File: config.mk
export PLATFORM = asap7
export DESIGN_NAME = alu_arbiter
export DESIGN_NICKNAME = d
export VERILOG_FILES = /design/src/rtl/alu_pkg.sv /design/src/rtl/alu.sv /design/src/rtl/alu_arbiter.sv
export SDC_FILE = /design/constraint.sdc
export NUM_CORES = 1
export LEC_CHECK = 0
export BUFFER_PORTS_ARGS = -buffer_cell BUFx2_ASAP7_75t_R
export CAP_MARGIN = 20
export CELL_PAD_IN_SITES_DETAIL_PLACEMENT = 1
export CELL_PAD_IN_SITES_GLOBAL_PLACEMENT = 1
export CORE_MARGIN = 2
export CORE_UTILIZATION = 44
export CORNER = BC
export CTS_CLUSTER_DIAMETER = 15
export CTS_CLUSTER_SIZE = 20
export DETAILED_ROUTE_END_ITERATION = 16
export MAX_ROUTING_LAYER = M5
export PLACE_DENSITY_LB_ADDON = 0.12
export SLEW_MARGIN = 15
export SYNTH_ARGS = -nofsm -noshare
export SYNTH_HDL_FRONTEND = slang
export SYNTH_SLANG_ARGS = --single-unit
File: constraint.sdc
# times in ps, capacitances in fF
create_clock -name CLK -period 575 [get_ports CLK]
set_input_delay 28.75 -clock CLK [delete_from_list [all_inputs] [get_ports CLK]]
set_output_delay 28.75 -clock CLK [all_outputs]
set_load 2 [all_outputs]
File: src/rtl/alu_pkg.sv
// rtl/alu_pkg.sv - opcodes, FSM states and opcode legality helper for the shared ALU arbiter
package alu_pkg;

  localparam logic [3:0] ALU_AND = 4'b0000;
  localparam logic [3:0] ALU_OR  = 4'b0001;
  localparam logic [3:0] ALU_ADD = 4'b0010;
  localparam logic [3:0] ALU_SUB = 4'b0110;

  typedef enum logic [1:0] {
    IDLE = 2'd0,
    EXEC = 2'd1,
    RESP = 2'd2
  } state_e;

  function automatic logic is_legal_op(input logic [3:0] op);
    return (op == ALU_AND) || (op == ALU_OR) || (op == ALU_ADD) || (op == ALU_SUB);
  endfunction

endpackage

File: src/rtl/alu.sv
// rtl/alu.sv - combinational ALU; unknown opcodes produce all-ones
module alu
  import alu_pkg::*;
#(
  parameter int WIDTH = 32
) (
  input  logic [WIDTH-1:0] a,
  input  logic [WIDTH-1:0] b,
  input  logic [3:0]       op,
  output logic [WIDTH-1:0] result
);

  always_comb begin
    result = '1;
    case (op)
      ALU_AND: result = a & b;
      ALU_OR:  result = a | b;
      ALU_ADD: result = a + b;
      ALU_SUB: result = a - b;
      default: result = '1;
    endcase
  end

endmodule

File: src/rtl/alu_arbiter.sv
// rtl/alu_arbiter.sv - round-robin sharing of one registered-in/registered-out ALU between two requesters
module alu_arbiter
  import alu_pkg::*;
#(
  parameter int WIDTH = 32
) (
  input  logic             CLK,
  input  logic             RST,
  input  logic             REQ0_VALID,
  output logic             REQ0_READY,
  input  logic [WIDTH-1:0] REQ0_A,
  input  logic [WIDTH-1:0] REQ0_B,
  input  logic [3:0]       REQ0_OP,
  input  logic             REQ1_VALID,
  output logic             REQ1_READY,
  input  logic [WIDTH-1:0] REQ1_A,
  input  logic [WIDTH-1:0] REQ1_B,
  input  logic [3:0]       REQ1_OP,
  output logic             RSP0_VALID,
  input  logic             RSP0_READY,
  output logic [WIDTH-1:0] RSP0_RESULT,
  output logic             RSP0_ILLEGAL,
  output logic             RSP1_VALID,
  input  logic             RSP1_READY,
  output logic [WIDTH-1:0] RSP1_RESULT,
  output logic             RSP1_ILLEGAL,
  output logic             BUSY
);

  state_e           state_q, state_d;
  logic             last_grant_q, last_grant_d;
  logic             owner_q, owner_d;
  logic [WIDTH-1:0] a_q, a_d;
  logic [WIDTH-1:0] b_q, b_d;
  logic [3:0]       op_q, op_d;
  logic [WIDTH-1:0] result_q, result_d;
  logic             illegal_q, illegal_d;

  logic [WIDTH-1:0] alu_result;
  logic             grant_valid;
  logic             grant_sel;
  logic             owner_rsp_ready;

  alu #(.WIDTH(WIDTH)) u_alu (
    .a      (a_q),
    .b      (b_q),
    .op     (op_q),
    .result (alu_result)
  );

  // Contended grants go to whoever did not win last; RST masks grants so no handshake is claimed.
  always_comb begin
    grant_valid = 1'b0;
    grant_sel   = 1'b0;
    if (state_q == IDLE && !RST) begin
      if (REQ0_VALID && REQ1_VALID) begin
        grant_valid = 1'b1;
        grant_sel   = ~last_grant_q;
      end else if (REQ0_VALID) begin
        grant_valid = 1'b1;
        grant_sel   = 1'b0;
      end else if (REQ1_VALID) begin
        grant_valid = 1'b1;
        grant_sel   = 1'b1;
      end
    end
  end

  assign REQ0_READY = grant_valid && !grant_sel;
  assign REQ1_READY = grant_valid && grant_sel;

  assign owner_rsp_ready = owner_q ? RSP1_READY : RSP0_READY;

  always_comb begin
    state_d      = state_q;
    last_grant_d = last_grant_q;
    owner_d      = owner_q;
    a_d          = a_q;
    b_d          = b_q;
    op_d         = op_q;
    result_d     = result_q;
    illegal_d    = illegal_q;
    case (state_q)
      IDLE: begin
        if (grant_valid) begin
          owner_d      = grant_sel;
          last_grant_d = grant_sel;
          a_d          = grant_sel ? REQ1_A  : REQ0_A;
          b_d          = grant_sel ? REQ1_B  : REQ0_B;
          op_d         = grant_sel ? REQ1_OP : REQ0_OP;
          state_d      = EXEC;
        end
      end
      EXEC: begin
        result_d  = alu_result;
        illegal_d = !is_legal_op(op_q);
        state_d   = RESP;
      end
      RESP: begin
        if (owner_rsp_ready) begin
          state_d = IDLE;
        end
      end
      default: state_d = IDLE;
    endcase
  end

  always_ff @(posedge CLK) begin
    if (RST) begin
      state_q      <= IDLE;
      last_grant_q <= 1'b1;
      owner_q      <= 1'b0;
      a_q          <= '0;
      b_q          <= '0;
      op_q         <= '0;
      result_q     <= '0;
      illegal_q    <= 1'b0;
    end else begin
      state_q      <= state_d;
      last_grant_q <= last_grant_d;
      owner_q      <= owner_d;
      a_q          <= a_d;
      b_q          <= b_d;
      op_q         <= op_d;
      result_q     <= result_d;
      illegal_q    <= illegal_d;
    end
  end

  // Both requesters see the shared result registers; only RSPx_VALID qualifies them.
  assign RSP0_VALID   = (state_q == RESP) && !owner_q;
  assign RSP1_VALID   = (state_q == RESP) && owner_q;
  assign RSP0_RESULT  = result_q;
  assign RSP1_RESULT  = result_q;
  assign RSP0_ILLEGAL = illegal_q;
  assign RSP1_ILLEGAL = illegal_q;
  assign BUSY         = (state_q != IDLE);

endmodule

==> flow_summary.toml, run 1 <==
[outcome]
status = "finished clean"

[power_and_ir_drop]
p_int_mw = 0.766
p_leak_nw = 108
power.switching_mw = 0.435
vdd_ir_drop_max_v = 0.00207
p_comb_frac = 0.518
seq_power_share = 0.290
p_per_area_nw_per_um2 = 7560
clkPwrFrac = 0.192
switching_share = 0.362

[routing]
drt-total-wl_um = 4050
drc_errors = 0
drtPass1Iterations = 4
routed_via_density = 7.89
vias = 11500
wl_per_cell_um = 2.77
antenna_left = 0
drt_iter0_drc = 316

[synthesis]
synth.area.top_cells = "DFFHQNx1, AO222x2, XNOR2x2"
yosys_most_used_dff = "DFFHQNx1"
yosysSeqAreaShare = 0.220
ys_ff_latch = 105
yosysTopAreaCellShare = 0.220
synth_fp_nets = 1274
synth_area_leader_cell = "DFFHQNx1"
synth.most_common_cell = "INVx1"
synth.distinct_cells = 45
ys_async_sr_fraction = 0
avgSynthCellArea_um2 = 0.123
yosys_warnings = 1
netlist_top_cells_count = "INVx1, AND2x2, BUFx2, DFFHQNx1, AO222x2"
synthesis.area_um2 = 139
synth_cells = 1131

[critical_path]
cp.arrival_ps = 504
worstSetupStartpointType = "flip-flop"
crit_fanout = 36
setup.worst_path.class = "flip-flop to flip-flop"
cp.required_ps = 617
ff2ff_path_depth = 13
critPathCaptureType = "flip-flop"

[clock_tree]
clkTransAtPathRegs_ps = 29
cts_buffer_depth = 2
cts_resized = 0
clk-insertion-delay-late_ps = 55
cts_buffers = 9
cts_tree = "built"
cts_setup_buffers = 0
htree_levels = 3
hold_buffers = 81
cts_sinks = 105
clock-root-buffer = "BUFx4"

[die]
core_um2 = 311
row_count = 65
die_area_um2 = 474
die_h_um = 21.8
io_pins = 213
dieWidth_um = 21.8
start_util = 0.447

[sta]
period_needed_ps = 462
finalSetupTns_ps = 0
fin_crit_sh = 0.803
slew_violations = 0
rsz0062_at_grt = "false"
tightest_slew_ps = 256
max_slew_margin = 0.199
finClkSkew_ps = 5.06
hold_viol = 0
setup_viol = 0
clock.fmax_ghz = 2.17

[finish]
drive_gt1_frac = 0.571
nFillCells = 2196
final_nets = 1471
finalInstanceArea_um2 = 159
antenna_cells = 0
utilization = 0.511
area_growth_pct = 14.4

[grt]
first_global_vias = 10400
grt_max_degree = 72
grt_pass1_wl_um = 6070
grt_usage = 0.129
overflow = 0

[placed_design]
portBuffers = 212
dp_hpwl_um = 3130
gp_congestion = 0.646
place_area_um2 = 149

[min_path]
hp-class = "input port to flip-flop"
hold_depth = 3

[job]
drv_cap = 0
## final timing paths
path | startpoint | endpoint | slack [ps]
setup / recovery | op_q[1] | RSP0_RESULT[21] | 113
hold / removal | REQ1_OP[3] | op_q[3] | 2
setup reg to reg | op_q[1] | RSP0_RESULT[21] | 113
hold reg to reg | RSP0_RESULT[24] | RSP0_RESULT[24] | 41
## cell usage in the layout, fill, tap and decap left out, types with 13 or more instances in the layout
cell        n
NAND2x1    40
BUFx2     304
OA21x2     51
OR2x2      22
AOI211x1   13
OR4x1      14
AND3x1     27
OR3x1      43
XNOR2x2    67
AO21x1     51
AOI21x1    21
MAJx2      48
INVx1     116
AO222x2    68
AO221x1    22
AND2x2    111
OAI21x1    20
OA211x2    26
NOR2x1     44
AND4x1     18
DFFHQNx1  105
## layer usage
metal	up-vias	global-route usage	routed length (µm)
M7	-	-	0
M6	0	-	0
M5	0	0.0256	129
M4	96	0.0421	477
M3	679	0.168	1670
M2	6346	0.254	1770
M1	4415	-	-
## critical path: stages, from the launching register on
cell      delay [ps]
DFFHQNx1          56
INVx1             42
AND3x2            74
BUFx6f            34
OA21x2            26
XNOR2x2           31
AND2x2            20
OR3x1             22
OR3x1             22
OR3x1             23
OAI21x1           18
XNOR2x2           29
AO221x1           22
AOI21x1            9
## state kept, by name, indices dropped and copies added, names as in the netlist
signal and count:
a_q 32, RSP0_RESULT 32, state_q 2, op_q 4
b_q 32, last_grant_q 1, RSP0_ILLEGAL 1, owner_q 1
## cell type report
class,count,area (µm²),share of cell area
Timing Repair Buffer,310,22.7,0.143
Clock buffer,13,2.46,0.0155
Sequential cell,105,30.6,0.193
Multi-Input combinational cell,785,93.6,0.589
Clock inverter,3,0.539,0.00339
Inverter,117,5.13,0.0323
Tap cell,130,3.79,0.0239
## power groups by stage
stage          sequential (mW)  clock [mW]  combinational (mW)
6_report                 0.348       0.231               0.622
5_1_grt                  0.351       0.241               0.646
4_1_cts                  0.348       0.233               0.619
3_5_place_dp             0.359           0               0.603
3_3_place_gp             0.359           0               0.599
2_1_floorplan            0.338           0               0.547
## cell families (layout without fill, tap and decap cells)
logic type      after synthesis  in the layout  synth area share
xor+xnor                     85             85            0.0989
flops                       105            105             0.220
buf+inv                     241            443             0.106
simple gates                340            340             0.228
compound gates              311            311             0.300
fa+ha+maj                    49             49            0.0468
## through the flow
step / cells / hold slack (ps) / worst slack, ps / power (mW)
floorplan: 1131 / 39.0 / 161 / 0.884
global placement: 1355 / 40.4 / 126 / 0.958
detailed placement: 1355 / 40.5 / 119 / 0.962
CTS: 1452 / 0.0235 / 120 / 1.20
global route: 1463 / 0.0726 / 102 / 1.24
finish: 1463 / 2.23 / 113 / 1.20
(Power assumes the default switching activity.)
==> inputs of run 2 (changes only) <==
==> constraint.sdc (replaced) <==
# times in ps, capacitances in fF
create_clock -name CLK -period 460 [get_ports CLK]
set_input_delay 23 -clock CLK [delete_from_list [all_inputs] [get_ports CLK]]
set_output_delay 23 -clock CLK [all_outputs]
set_load 2 [all_outputs]
==> run 2 against run 1 <==
  * Sequential power up 24%
  * Non-clock buffer count up 55
  * Clock skew up 1.8 ps
  * Cell count up 3.8%
  * Global-route usage up 0.17 points
  * Sequential cell count unchanged
  * Fmax up 15%
  * Worst setup slack worse by 54 ps
  * Core utilization up 1.3 points
  * Critical path depth down 1
==> flow_summary.toml, run 2 (same netlist as run 1, synthesis figures left out) <==
[outcome]
status = "finished clean"

[grt]
grt_pass1_wl_um = 6170
overflow = 0
grt_usage = 0.131
first_global_vias = 10800
grt_max_degree = 72

[critical_path]
cpMaxStageDelayCell = "DFFHQNx1"
cp.depth = 12
path_buf_inv = 0
critPathTopFamily = "simple AND/OR/NAND/NOR gates"
critPathCaptureType = "flip-flop"
cpPeakStageDelay_ps = 65
ff2ff_path_depth = 12
cp.required_ps = 500
crit_chain = "AND5x2, AND5x2, AOI21x1, XNOR2x1, XNOR2x1, OR3x1, OR3x1, OR3x1, OAI21x1, XNOR2x2, AO221x1, AOI21x1"
cp_common_cell = "OR3x1"
setup.worst_path.class = "flip-flop to flip-flop"
cp.arrival_ps = 441
crit_fanout = 10
worstSetupStartpointType = "flip-flop"

[placed_design]
dpl.cell_count = 1363
gp_congestion = 0.661
dp_hpwl_um = 3110
portBuffers = 212
dpl_worst_slack_ps = 57.3

[die]
io_pins = 213
row_count = 65
die_area_um2 = 474
dieWidth_um = 21.8
start_util = 0.447
die_h_um = 21.8
core_um2 = 311

[power_and_ir_drop]
p_leak_nw = 111
power.switching_mw = 0.542
p_per_area_nw_per_um2 = 9100
p_total_mw = 1.48
p_int_mw = 0.940
p_comb_frac = 0.541
seq_power_share = 0.292
vdd_ir_drop_max_v = 0.00222
clkPwrFrac = 0.167
switching_share = 0.366

[sta]
max_slew_margin = 0.157
setup_viol = 0
rsz0062_at_grt = "false"
finClkSkew_ps = 6.90
hold_viol = 0
slew_violations = 0
period_needed_ps = 401
tightest_slew_ps = 270
fin_crit_sh = 0.872
setup_ws_ps = 59.0
clock.fmax_ghz = 2.49
finalSetupTns_ps = 0

[routing]
drt_iter0_drc = 283
wl_per_cell_um = 2.69
drc_errors = 0
drtPass1Iterations = 4
drt-total-wl_um = 4080
vias = 11500
routed_via_density = 7.61
antenna_left = 0

[finish]
final_common_cell = "BUFx2"
final_nets = 1526
nFillCells = 2285
area_growth_pct = 17.2
fin_cells = 1518
multiInputGateArea_um2 = 93.6
seq_area_um2 = 30.6
layout_common_cells = "BUFx2, INVx1, AND2x2, DFFHQNx1, AO222x2"
drive_gt1_frac = 0.588
antenna_cells = 0
utilization = 0.524

[clock_tree]
cts_buffer_depth = 2
cts_sinks = 105
clk-insertion-delay-late_ps = 56
cts_buffers = 9
htree_levels = 3
clkTransAtPathRegs_ps = 28
cts_tree = "built"
clock-root-buffer = "BUFx4"
cts_setup_buffers = 0

[min_path]
hold_depth = 4
hp-class = "input port to flip-flop"

[job]
drv_cap = 0
-- run 2: power groups by stage --
| stage | clock, mW | combinational, mW | sequential (mW) |
|---|---|---|---|
| 4_1_cts | 0.249 | 0.800 | 0.432 |
| 2_1_floorplan | 0 | 0.683 | 0.422 |
| 6_report | 0.248 | 0.802 | 0.433 |
| 3_5_place_dp | 0 | 0.756 | 0.446 |
| 5_1_grt | 0.259 | 0.835 | 0.436 |
| 3_3_place_gp | 0 | 0.752 | 0.446 |
-- run 2: through the flow --
| stage | area [µm²] | hold slack [ps] |
|---|---|---|
| global placement | 150 | 40.3 |
| global route | 163 | 4.84 |
| CTS | 163 | 7.64 |
| finish | 163 | 6.63 |
| detailed placement | 150 | 40.2 |
| floorplan | 139 | 37.7 |
-- run 2: layer usage --
layer | track usage | wire (µm) | share of wire
M4 | 0.0411 | 423 | 0.10
M5 | 0.0254 | 141 | 0.035
M6 | - | 0 | 0
M2 | 0.256 | 1830 | 0.45
M7 | - | 0 | 0
M3 | 0.172 | 1680 | 0.41
-- run 2: what timing repair did --
action | 4_1_cts | 5_1_grt
hold buffers | 138 | 0
hold endpoints to repair | 70 | 0
gates resized for setup | 0 | 0
-- run 2: final timing paths --
kind                          end  slack [ps]       startpoint
setup / recovery  RSP0_RESULT[21]          59           b_q[3]
hold / removal            b_q[19]           7       REQ0_B[19]
setup reg to reg  RSP0_RESULT[21]          59           b_q[3]
hold reg to reg   RSP0_RESULT[24]          41  RSP0_RESULT[24]
-- run 2: layout make-up --
class                      instances  share of cell area
multi-input combinational        785               0.575
clock inverter                     3             0.00304
timing repair buffer             365               0.167
sequential                       105               0.188
tap                              130              0.0233
inverter                         117              0.0315
clock buffer                      13              0.0122
-- run 2: worst min-delay path, delay by kind of cell --
kind / cells / cell delay [ps]
buf+inv: 2 / 23
compound gates: 1 / 19
simple gates: 1 / 12
